$ cat config.mk
export PLATFORM = asap7
export DESIGN_NAME = sevenseg_capture
export DESIGN_NICKNAME = d
export VERILOG_FILES = /design/src/rtl/sevenseg_capture.sv
export SDC_FILE = /design/constraint.sdc
export NUM_CORES = 1
export LEC_CHECK = 0
export CAP_MARGIN = 20
export CORE_AREA = 1 1 12.7 12.9
export CORNER = TC
export CTS_BUF_LIST = BUFx4_ASAP7_75t_R BUFx8_ASAP7_75t_R
export DETAILED_ROUTE_END_ITERATION = 8
export DIE_AREA = 0 0 13.7 13.9
export DONT_BUFFER_PORTS = 1
export SLEW_MARGIN = 40
export SYNTH_ARGS = -nofsm -noshare
export SYNTH_HDL_FRONTEND = slang
export SYNTH_SLANG_ARGS = --single-unit
$ cat constraint.sdc
# times in ps, capacitances in fF
create_clock -name clk -period 585 [get_ports clk]
set_input_delay 29.25 -clock clk [delete_from_list [all_inputs] [get_ports clk]]
set_output_delay 29.25 -clock clk [all_outputs]
set_load 2 [all_outputs]
$ cat src/rtl/sevenseg_capture.sv
// sevenseg_capture: decodes a scanned, active-low 7-segment bus back into
// per-digit BCD and commits each digit after it reads back stably.
//
// Ports:
//   clk, rst     clock and async active-high reset
//   an           anode strobes, active-low, one-hot-low when a digit is driven
//   seg          segment lines, active-low, bit6=a .. bit0=g
//   digits       committed BCD values, digit i at [4i+3:4i] (4'hF = blank/none)
//   digit_valid  bit i set once digit i has been committed
//   update       one-cycle pulse when a committed value or valid bit changes
//   bad_pattern  one-cycle pulse for an illegal sampled segment pattern
//   bad_index    digit index of the most recent illegal pattern
module sevenseg_capture #(
    parameter  int DIGITS       = 4,
    parameter  int SETTLE       = 3,
    parameter  int STABLE_SCANS = 2,
    localparam int IW = (DIGITS > 1) ? $clog2(DIGITS) : 1
) (
    input  logic                clk,
    input  logic                rst,
    input  logic [DIGITS-1:0]   an,
    input  logic [6:0]          seg,
    output logic [4*DIGITS-1:0] digits,
    output logic [DIGITS-1:0]   digit_valid,
    output logic                update,
    output logic                bad_pattern,
    output logic [IW-1:0]       bad_index
);

    localparam int DW = $clog2(SETTLE + 1);
    localparam int CW = $clog2(STABLE_SCANS + 1);
    localparam logic [DW-1:0] SETTLE_V = DW'(SETTLE);
    localparam logic [CW-1:0] STABLE_V = CW'(STABLE_SCANS);

    logic [DIGITS-1:0] an_r;
    logic [6:0]        seg_r;
    logic [DW-1:0]     dwell;
    logic [DW-1:0]     dwell_nxt;
    logic              one_hot;
    logic              take;
    logic [IW-1:0]     idx;
    logic [3:0]        dec_val;
    logic              dec_legal;

    // Captured sample, applied to the stability tracker one cycle later.
    logic              s_fire;
    logic              s_legal;
    logic [IW-1:0]     s_idx;
    logic [3:0]        s_val;

    logic [3:0]        cand [DIGITS];
    logic [CW-1:0]     cnt  [DIGITS];
    logic [3:0]        dig  [DIGITS];

    logic [3:0]        cur_cand;
    logic [CW-1:0]     cur_cnt;
    logic [CW-1:0]     new_cnt;
    logic              commit;

    assign one_hot = $onehot(~an_r);

    // The counter restarts on the edge that loads a new strobe value, so it
    // counts how long the current an_r has been held.
    always_comb begin
        dwell_nxt = '0;
        if (an == an_r && one_hot) begin
            if (dwell == SETTLE_V)
                dwell_nxt = dwell;
            else
                dwell_nxt = dwell + DW'(1);
        end
    end

    // Exactly one sample per dwell: the cycle the counter reaches SETTLE.
    assign take = (dwell_nxt == SETTLE_V) && (dwell != SETTLE_V);

    always_comb begin
        idx = '0;
        for (int i = 0; i < DIGITS; i++)
            if (!an_r[i])
                idx = IW'(i);
    end

    always_comb begin
        dec_legal = 1'b1;
        dec_val   = 4'hF;
        case (seg_r)
            7'b0000001: dec_val = 4'd0;
            7'b1001111: dec_val = 4'd1;
            7'b0010010: dec_val = 4'd2;
            7'b0000110: dec_val = 4'd3;
            7'b1001100: dec_val = 4'd4;
            7'b0100100: dec_val = 4'd5;
            7'b0100000: dec_val = 4'd6;
            7'b0001111: dec_val = 4'd7;
            7'b0000000: dec_val = 4'd8;
            7'b0000100: dec_val = 4'd9;
            7'b1111111: dec_val = 4'hF;
            default:    dec_legal = 1'b0;
        endcase
    end

    always_ff @(posedge clk or posedge rst) begin
        if (rst) begin
            an_r    <= '1;
            seg_r   <= '1;
            dwell   <= '0;
            s_fire  <= 1'b0;
            s_legal <= 1'b0;
            s_idx   <= '0;
            s_val   <= 4'hF;
        end else begin
            an_r    <= an;
            seg_r   <= seg;
            dwell   <= dwell_nxt;
            s_fire  <= take;
            s_legal <= dec_legal;
            s_idx   <= idx;
            s_val   <= dec_val;
        end
    end

    always_comb begin
        cur_cand = cand[s_idx];
        cur_cnt  = cnt[s_idx];
        if (s_val == cur_cand) begin
            if (cur_cnt == STABLE_V)
                new_cnt = cur_cnt;
            else
                new_cnt = cur_cnt + CW'(1);
        end else begin
            new_cnt = CW'(1);
        end
    end

    // Commit only on the sample that brings the count to STABLE_SCANS and
    // only when it changes what the outside world sees.
    assign commit = s_fire && s_legal && (new_cnt == STABLE_V)
                    && ((s_val != dig[s_idx]) || !digit_valid[s_idx]);

    always_ff @(posedge clk or posedge rst) begin
        if (rst) begin
            for (int i = 0; i < DIGITS; i++) begin
                cand[i] <= '0;
                cnt[i]  <= '0;
                dig[i]  <= 4'hF;
            end
            digit_valid <= '0;
            update      <= 1'b0;
            bad_pattern <= 1'b0;
            bad_index   <= '0;
        end else begin
            update      <= 1'b0;
            bad_pattern <= 1'b0;
            if (s_fire) begin
                if (!s_legal) begin
                    cnt[s_idx]  <= '0;
                    bad_pattern <= 1'b1;
                    bad_index   <= s_idx;
                end else begin
                    cand[s_idx] <= s_val;
                    cnt[s_idx]  <= new_cnt;
                end
            end
            if (commit) begin
                dig[s_idx]         <= s_val;
                digit_valid[s_idx] <= 1'b1;
                update             <= 1'b1;
            end
        end
    end

    always_comb begin
        digits = '0;
        for (int i = 0; i < DIGITS; i++)
            digits[4*i +: 4] = dig[i];
    end

endmodule
==> results of run 1 <==
state kept, by name (all words and copies together), names as in the netlist:
name	flops
an_r	4
bad_index	2
bad_pattern	1
cand	16
cnt	8
digit_valid	4
digits	16
dwell	2
s_fire	1
s_idx	2
s_legal	1
s_val	4
seg_r	7
update	1
layout make-up:
type,instances,area [um^2]
timing repair buffer,49,3.66
sequential,69,26.2
tie,69,3.02
clock buffer,10,1.02
clock inverter,6,0.467
inverter,56,2.52
multi-input combinational,207,23.0
fill,682,73.1
tap,86,2.51
what timing repair did:
action,CTS,global route
gates resized for setup,0,0
hold endpoints to repair,51,0
hold buffers,47,0
how the worst min path moves through the flow:
stage	cells after the start	from	end	slack, ps
6_report	3	rst	an_r[2]	7
5_1_grt	3	rst	an_r[0]	5
4_1_cts	3	rst	an_r[0]	6
3_5_place_dp	0	seg[1]	seg_r[1]	19
3_3_place_gp	0	seg[2]	seg_r[2]	19
2_1_floorplan	0	an[0]	an_r[0]	19
through the flow:
step	setup slack (ps)	cell area [um^2]	total power [uW]
2_1_floorplan	225	56.6	117
3_3_place_gp	142	57.4	117
3_5_place_dp	137	57.4	117
4_1_cts	133	62.3	208
5_1_grt	114	62.3	216
6_report	128	62.3	207
layout by cell type (no fill, tap or decap):
cell / instances
AO211x2_ASAP7_75t_R: 4
OR3x1_ASAP7_75t_R: 11
OA21x2_ASAP7_75t_R: 12
XNOR2x2_ASAP7_75t_R: 3
NOR2x2_ASAP7_75t_R: 1
BUFx6f_ASAP7_75t_R: 1
INVx5_ASAP7_75t_R: 1
NAND2x2_ASAP7_75t_R: 1
NAND2x1_ASAP7_75t_R: 25
BUFx4_ASAP7_75t_R: 10
TIEHIx1_ASAP7_75t_R: 69
NOR3x1_ASAP7_75t_R: 6
AOI21x1_ASAP7_75t_R: 18
BUFx3_ASAP7_75t_R: 1
NOR2x1_ASAP7_75t_R: 6
OA31x2_ASAP7_75t_R: 3
DFFASRHQNx1_ASAP7_75t_R: 69
OA211x2_ASAP7_75t_R: 18
INVx1_ASAP7_75t_R: 53
AO21x1_ASAP7_75t_R: 13
AND4x1_ASAP7_75t_R: 5
INVx3_ASAP7_75t_R: 5
AO22x2_ASAP7_75t_R: 1
AND3x1_ASAP7_75t_R: 12
OR2x2_ASAP7_75t_R: 3
AOI22x1_ASAP7_75t_R: 18
OR3x2_ASAP7_75t_R: 1
OAI22x1_ASAP7_75t_R: 4
AND2x2_ASAP7_75t_R: 26
BUFx2_ASAP7_75t_R: 47
INVx4_ASAP7_75t_R: 1
OAI21x1_ASAP7_75t_R: 4
XOR2x2_ASAP7_75t_R: 3
INVx2_ASAP7_75t_R: 2
OR4x1_ASAP7_75t_R: 9
logic make-up (layout without fill, tap and decap cells):
logic type	count (synthesis)	count (layout)	share of synthesized area
AOI/OAI and AO/OA	95	95	0.223
and+or+nand+nor	106	106	0.187
buffers and inverters	71	121	0.0822
DFF	69	69	0.488
xor gates and xnor gates	6	6	0.0180
other	1	69	0.000816
routing by layer:
layer	track usage	vias to the layer above	wire length, um
M7	0	-	0
M6	0	0	0
M2	0.160	2028	426
M5	0.0224	0	24
M3	0.146	155	530
M4	0.0234	23	82
M1	-	1333	-
critical path, cell delays in order (launching register included):
cell and delay (ps):
DFFASRHQNx1_ASAP7_75t_R 118, INVx3_ASAP7_75t_R 42, OA211x2_ASAP7_75t_R 57, OA21x2_ASAP7_75t_R 25, OR4x1_ASAP7_75t_R 50, OR3x2_ASAP7_75t_R 48, NOR2x2_ASAP7_75t_R 54, AND2x2_ASAP7_75t_R 37
power breakdown:
part | internal (uW) | leakage, uW | switching [uW]
logic | 13.3 | 0.0306 | 17.2
registers | 86.1 | 0.0105 | 3.57
clock network | 34.9 | 0.00171 | 51.8
==> flow_summary.yaml, run 1 <==
run_status:
  outcome: "finished clean"
synthesis:
  yosys-top-cells-area: "DFFASRHQNx1_ASAP7_75t_R 49%, AOI22x1_ASAP7_75t_R 4.9%, INVx1_ASAP7_75t_R 4.4%"
  avg_cell_area_syn_um2: 0.154
  seq_area_frac_synth: 0.488
  ys_types: 33
  yosys.cell_count.top_type: "DFFASRHQNx1_ASAP7_75t_R"
  netlist.area_leader.share: 0.488
  synth_warnings: 1
  synth_top_flop_cell: "DFFASRHQNx1_ASAP7_75t_R"
  netlist_instances: 348
  number_of_synthesized_register_bits: 69
  synth_area_um2: 53.6
  synth_async_sr_flop_share: 1.00
  synth_largest_area_cell: "DFFASRHQNx1_ASAP7_75t_R"
  synth_top_cells_by_count: "69 x DFFASRHQNx1_ASAP7_75t_R, 54 x INVx1_ASAP7_75t_R, 26 x AND2x2_ASAP7_75t_R, 25 x NAND2x1_ASAP7_75t_R"
route:
  detail_route.drc_violations: 0
  vias: 3539
  drtPass1Iterations: 2
  viasPerCell: 6.41
  avgRoutedWirePerCell_um: 1.93
  drt_iter0_drc: 123
  detail-route-antenna-nets: 0
  totalWireLength_mm: 1.06
critical_path:
  arrival_time_at_the_worst_endpoint_ps: 503
  critPathCapture: "update"
  critical_path_peak_fanout: 18
  setup.worst_path.class: "flip-flop to flip-flop"
  reg2reg_slack_ps: 128
  worst_setup_path_end_kind: "flip-flop"
  endpoint_of_the_most_critical_register_to_register_path: "update"
  crit-reg2reg-launch: "s_idx[1]"
  r2r.worst_path.cells: 7
  required_ps: 631
  critPathLaunchType: "flip-flop"
  worstSetupStartpoint: "s_idx[1]"
global_route:
  grt_max_degree: 47
  wire_length_of_the_first_global_routing_pass_mm: 1.71
  gr-total-overflow: 0
  vias_in_the_first_global_route: 3436
  track_usage: 0.0718
finish:
  layout.nets: 474
  antenna-diode-count: 0
  layout.core_utilization: 0.460
  fin_cells: 552
  area_growth_syn_to_layout_pct: 16.3
  drive_gt1_frac: 0.309
timing:
  setup_viol: 0
  rsz0062_at_grt: "no"
  maxSlewViolCount: 0
  min_period_over_period: 0.781
  timing_limited_maximum_frequency_mhz: 2190
  worst_slew_margin_relative_to_its_limit: 0.571
  finalHoldViolCount: 0
  timing.setup.tns_ps: 0
  fin_hold_ws_ps: 6.77
  timing_worst_slew_pin_value_ps: 137
  period_minus_slack_ps: 457
  finalClockSkew_ps: 3.86
place:
  dp_hpwl_um: 757
  numPortBuffers: 0
  number_of_placed_instances_with_taps_included: 489
  place.gp.congestion: 0.531
power_and_ir_drop:
  ir_worst_vdd_uv: 936
  cellPowerDensity_nw_per_um2: 3320
  power.static_leakage_uw: 0.0427
run:
  drv_cap: 0
clocking:
  cts_sinks: 69
  cts_tree: "done"
  cts_buffers: 9
  worstSkewPairLatency_ps: 63
  clk_path_buf_depth: 2
  clk_root_buffer_cell: "BUFx4_ASAP7_75t_R"
  cts_post_setup_buffers_inserted: 0
  cts-htree-levels: 3
  path_clk_slew_ps: 23
worst_hold_path:
  worstHoldPathType: "primary input to async pin"
floorplan:
  floorplan.die.width_um: 13.7
  floorplan.rows: 43
  dieArea_um2: 190
  initial_utilization: 0.396
  boundary_pin_count: 37
  dieHeight_um: 13.9
  area_of_the_placeable_core_um2: 135
No activity file was read; power rests on OpenSTA's default activity.
==> run 2, diff against run 1 <==
clock period = 405 ps   (was 585 ps; I/O delays follow)
==> run 2 against run 1 <==
Worst setup slack got worse by 100 ps; clock skew rose by 0.53 ps; clock power rose by 42%; highest routed layer unchanged; cell count rose by 1.3%; via count rose by 1.3%; hold slack got worse by 2.0 ps; maximum frequency rose by 20%.
==> flow_summary.yaml, run 2 (same netlist as run 1, synthesis figures left out) <==
run_status:
  outcome: "finished clean"
global_route:
  track_usage: 0.0702
  grt_max_degree: 31
  wire_length_of_the_first_global_routing_pass_mm: 1.68
  vias_in_the_first_global_route: 3335
  gr-total-overflow: 0
finish:
  drive_gt1_frac: 0.319
  number_of_fill_cells: 657
  layout.nets: 482
  area_growth_syn_to_layout_pct: 17.5
  antenna-diode-count: 0
  layout.core_utilization: 0.465
  most_frequent_cells_in_the_layout: "69 x DFFASRHQNx1_ASAP7_75t_R, 69 x TIEHIx1_ASAP7_75t_R, 53 x INVx1_ASAP7_75t_R"
timing:
  timing.setup.tns_ps: 0
  timing_worst_slew_pin_value_ps: 106
  setup_viol: 0
  maxSlewViolCount: 0
  min_period_over_period: 0.941
  worst_slew_margin_relative_to_its_limit: 0.669
  period_minus_slack_ps: 381
  timing_limited_maximum_frequency_mhz: 2620
  finalClockSkew_ps: 4.39
  finalHoldViolCount: 0
  setup_slack_ps: 23.9
  rsz0062_at_grt: "no"
route:
  detail_route.drc_violations: 0
  vias: 3585
  drt_iter0_drc: 66
  drtPass1Iterations: 3
  viasPerCell: 6.41
  detail-route-antenna-nets: 0
  dr_wl_m4_um: 82
  avgRoutedWirePerCell_um: 1.89
  totalWireLength_mm: 1.06
  topRoutingLayerUsed: "M5"
  m2Wirelength_um: 419
  m3WireLength_um: 530
clocking:
  cts_sinks: 69
  clk_root_buffer_cell: "BUFx4_ASAP7_75t_R"
  worstSkewPairLatency_ps: 64
  ctsHoldBuffers: 47
  path_clk_slew_ps: 24
  cts_post_setup_buffers_inserted: 0
  cts-htree-levels: 3
  clk_path_buf_depth: 2
  cts_buffers: 9
  post_cts_resize_count: 0
  cts_tree: "done"
power_and_ir_drop:
  power.static_leakage_uw: 0.0439
  cellPowerDensity_nw_per_um2: 4730
  ir_worst_vdd_uv: 1540
floorplan:
  dieArea_um2: 190
  floorplan.rows: 43
  initial_utilization: 0.396
  dieHeight_um: 13.9
  boundary_pin_count: 37
  area_of_the_placeable_core_um2: 135
  floorplan.die.width_um: 13.7
place:
  dp_hpwl_um: 770
  place.gp.congestion: 0.558
  placement.setup.worst_slack_ps: 27.7
  numPortBuffers: 0
run:
  drv_cap: 0
critical_path:
  setup.worst_path.class: "flip-flop to flip-flop"
  required_ps: 448
  arrival_time_at_the_worst_endpoint_ps: 424
  critical_path_peak_fanout: 23
  critPathLaunchType: "flip-flop"
  worst_setup_path_end_kind: "flip-flop"
worst_hold_path:
  worstHoldPathType: "primary input to async pin"
run 2: layer usage:
metal,up-vias,GRT usage
M4,24,0.0215
M6,0,0
M3,147,0.143
M7,-,0
M1,1348,-
M5,0,0.0230
M2,2066,0.156
run 2: power by group:
group | switching [uW] | internal [uW]
combinational | 25.5 | 20.1
clock | 76.6 | 46.4
sequential | 4.84 | 124
total | 107 | 191
run 2: path summary, 6_finish.rpt:
| kind | start | to | slack [ps] | cells past startpoint |
|---|---|---|---|---|
| worst max-delay path | s_idx[0] | digits[8] | 24 | 8 |
| worst min-delay path | rst | s_fire | 5 | 4 |
| worst max register to register | s_idx[0] | digits[8] | 24 | 8 |
| worst min register to register | digits[7] | digits[7] | 56 | 1 |
| max in group asynchronous | rst | digits[13] | 329 | 4 |
| min in group clk | an[2] | an_r[2] | 5 | 4 |
run 2: critical path, stage by stage, from the launching register on:
cell and delay (ps):
DFFASRHQNx1_ASAP7_75t_R 67, BUFx6f_ASAP7_75t_R 32, INVx2_ASAP7_75t_R 32, AO211x2_ASAP7_75t_R 41
AOI22x1_ASAP7_75t_R 14, OR3x1_ASAP7_75t_R 40, OR3x2_ASAP7_75t_R 46, OR3x1_ASAP7_75t_R 56
AOI22x1_ASAP7_75t_R 23
run 2: cell type report:
cell class / instances / area [um^2] / area share
clock buffer: 9 / 0.919 / 0.0146
clock inverter: 6 / 0.481 / 0.00764
inverter: 56 / 2.51 / 0.0398
multi-input combinational: 207 / 23.0 / 0.365
sequential: 69 / 26.2 / 0.415
tap: 86 / 2.51 / 0.0398
tie: 69 / 3.02 / 0.0479
timing repair buffer: 57 / 4.40 / 0.0699
run 2: stage by stage:
step / instance area, um^2 / cells / total power [uW] / hold WS, ps
finish: 63.0 / 559 / 298 / 4.73
global route: 63.0 / 559 / 309 / 0.891
CTS: 62.9 / 558 / 298 / 0.619
detailed placement: 58.1 / 496 / 170 / 9.92
global placement: 58.1 / 496 / 170 / 9.91
floorplan: 56.6 / 416 / 169 / 9.87
==> run 3, diff against run 2 <==
CORE_AREA = 1 1 10.7 10.9   (was 1 1 12.7 12.9)
DIE_AREA = 0 0 11.7 11.9   (was 0 0 13.7 13.9)
PLACE_DENSITY = 0.78   (was unset)
REMOVE_ABC_BUFFERS = 1   (was unset)
==> run 3 against run 2 <==
Core utilization increased by 20 points; critical path depth unchanged; register-to-register slack got worse by 6 ps; sequential cell count unchanged; cell count decreased by 2.7%; sequential power about the same; non-clock buffer count decreased by 2; total power increased by 6.9%; hold slack improved by 2.2 ps; maximum frequency decreased by 1.5%; via count increased by 0.45%; sequential share of layout area about the same.
==> flow_summary.yaml, run 3 (same netlist as run 1, synthesis figures left out) <==
critical_path:
  worstPathCellList: "BUFx6f, INVx2, AO211x2, AOI22x1, OR3x1, OR3x2, OR3x1, AOI22x1"
  worst_setup_path_end_kind: "flip-flop"
  crit-reg2reg-launch: "s_idx[0]"
  arrival_time_at_the_worst_endpoint_ps: 429
  endpoint_of_the_most_critical_register_to_register_path: "digits[9]"
  setup.worst_path.class: "flip-flop to flip-flop"
  worst_path_dominant_cell_family: "simple AND/OR/NAND/NOR gates"
  critPathBufInv: 2
  standard_cell_with_the_maximum_stage_delay_on_the_critical_path: "DFFASRHQNx1_ASAP7_75t_R"
  r2r.worst_path.cells: 8
  slowest_delay_ps: 62
  stages_on_worst_setup_path: 8
  reg2reg_slack_ps: 18
  required_ps: 447
  critical_path_peak_fanout: 46
  critPathLaunchType: "flip-flop"
worst_hold_path:
  worstHoldPathType: "primary input to flip-flop"
  hold_path_startpoint: "seg[0]"
  whs_path_depth: 4
  hold-path-endpoint: "seg_r[0]"
clocking:
  cts_sinks: 69
  cts-htree-levels: 3
  cts_tree: "done"
  cts_post_setup_buffers_inserted: 0
  clk_path_buf_depth: 2
  worstSkewPairLatency_ps: 64
  clk_root_buffer_cell: "BUFx4_ASAP7_75t_R"
  path_clk_slew_ps: 23
  cts_buffers: 9
floorplan:
  floorplan.die.width_um: 11.7
  floorplan.rows: 36
  dieHeight_um: 11.9
  area_of_the_placeable_core_um2: 94.0
  initial_utilization: 0.570
  dieArea_um2: 139
  boundary_pin_count: 37
finish:
  drive_gt1_frac: 0.318
  layout.cell_area.non_filler_um2: 62.9
  layout.core_utilization: 0.669
  fin_cells: 544
  total_area_of_multi_input_combinational_cells_um2: 23.0
  area_growth_syn_to_layout_pct: 17.4
  number_of_fill_cells: 471
  ff_latch_area_um2: 26.2
  layout.nets: 480
  most_frequent_cells_in_the_layout: "69 x DFFASRHQNx1_ASAP7_75t_R, 69 x TIEHIx1_ASAP7_75t_R, 53 x INVx1_ASAP7_75t_R"
  antenna-diode-count: 0
timing:
  finalClockSkew_ps: 5.23
  worst_slew_margin_relative_to_its_limit: 0.690
  timing.setup.tns_ps: 0
  fin_hold_ws_ps: 6.98
  min_period_over_period: 0.955
  maxSlewViolCount: 0
  timing_worst_slew_pin_value_ps: 99.3
  timing_limited_maximum_frequency_mhz: 2580
  period_minus_slack_ps: 387
  setup_viol: 0
  rsz0062_at_grt: "no"
  finalHoldViolCount: 0
global_route:
  gr-total-overflow: 0
  vias_in_the_first_global_route: 3366
  wire_length_of_the_first_global_routing_pass_mm: 1.64
  track_usage: 0.0939
  grt_max_degree: 47
power_and_ir_drop:
  power.static_leakage_uw: 0.0445
  ir_worst_vdd_uv: 1650
  cellPowerDensity_nw_per_um2: 5060
route:
  vias: 3601
  drt_iter0_drc: 95
  drtPass1Iterations: 3
  totalWireLength_um: 998
  viasPerCell: 6.62
  detail-route-antenna-nets: 0
  avgRoutedWirePerCell_um: 1.83
  detail_route.drc_violations: 0
place:
  number_of_placed_instances_with_taps_included: 479
  dpl-instance-area_um2: 57.5
  place.gp.congestion: 0.579
  numPortBuffers: 0
  dp_hpwl_um: 717
run:
  drv_cap: 0
run_status:
  outcome: "finished clean"
[run 3: cell count changes in the layout (fill, tap and decap cells not counted)]
| cell | delta |
|---|---|
| BUFx10_ASAP7_75t_R | +1 |
| BUFx2_ASAP7_75t_R | +1 |
| BUFx3_ASAP7_75t_R | -4 |
| BUFx8_ASAP7_75t_R | +3 |
| INVx2_ASAP7_75t_R | -1 |
| INVx3_ASAP7_75t_R | -1 |
| INVx4_ASAP7_75t_R | -1 |
| INVx5_ASAP7_75t_R | +1 |
[run 3: timing repair]
item | CTS | global route
resized for setup | 0 | 0
endpoints found under the hold margin | 43 | 5
hold buffers | 47 | 2
[run 3: how the worst max path moves through the flow]
stage          startpoint    endpoint
4_1_cts          s_idx[1]  digits[10]
5_1_grt          s_idx[0]  digits[10]
3_3_place_gp     s_idx[1]   digits[8]
2_1_floorplan    s_idx[0]      update
3_5_place_dp     s_idx[1]  digits[10]
6_report         s_idx[0]   digits[9]
[run 3: worst reg2reg max path, delay by kind of cell (launching register included)]
kind,cells,stage delay (ps)
flip-flops,1,62
buffers and inverters,2,84
AO/OA/AOI/OAI,3,78
AND/OR/NAND/NOR,3,142
[run 3: power by group]
group	internal [uW]	switching, uW
Clock	69.7	74.1
Sequential	124	4.66
Combinational	19.9	25.5
[run 3: per-stage QoR]
step / power, uW / worst slack (ps)
after floorplan: 165 / -96.0
after global placement: 169 / 27.1
after detailed placement: 169 / 20.9
after CTS: 318 / 18.5
after global routing: 329 / 7.41
final: 318 / 18.1
[run 3: area by class of cell]
class                   count  area share
clock buffers              12      0.0229
flip-flops and latches     69       0.416
tie cells                  69      0.0480
multi-input cells         207       0.365
clock inverters             4     0.00580
inverters                  56      0.0399
well taps                  72      0.0334
repair buffers             55      0.0688
[run 3: layer usage]
layer	GRT usage	routed length, um	vias to the layer above	part of all wire
M7	0	0	-	0
M6	0	0	0	0
M5	0.0317	27	0	0.027
M4	0.0260	107	30	0.11
M3	0.206	535	218	0.54
M2	0.194	328	2008	0.33
M1	-	-	1345	-
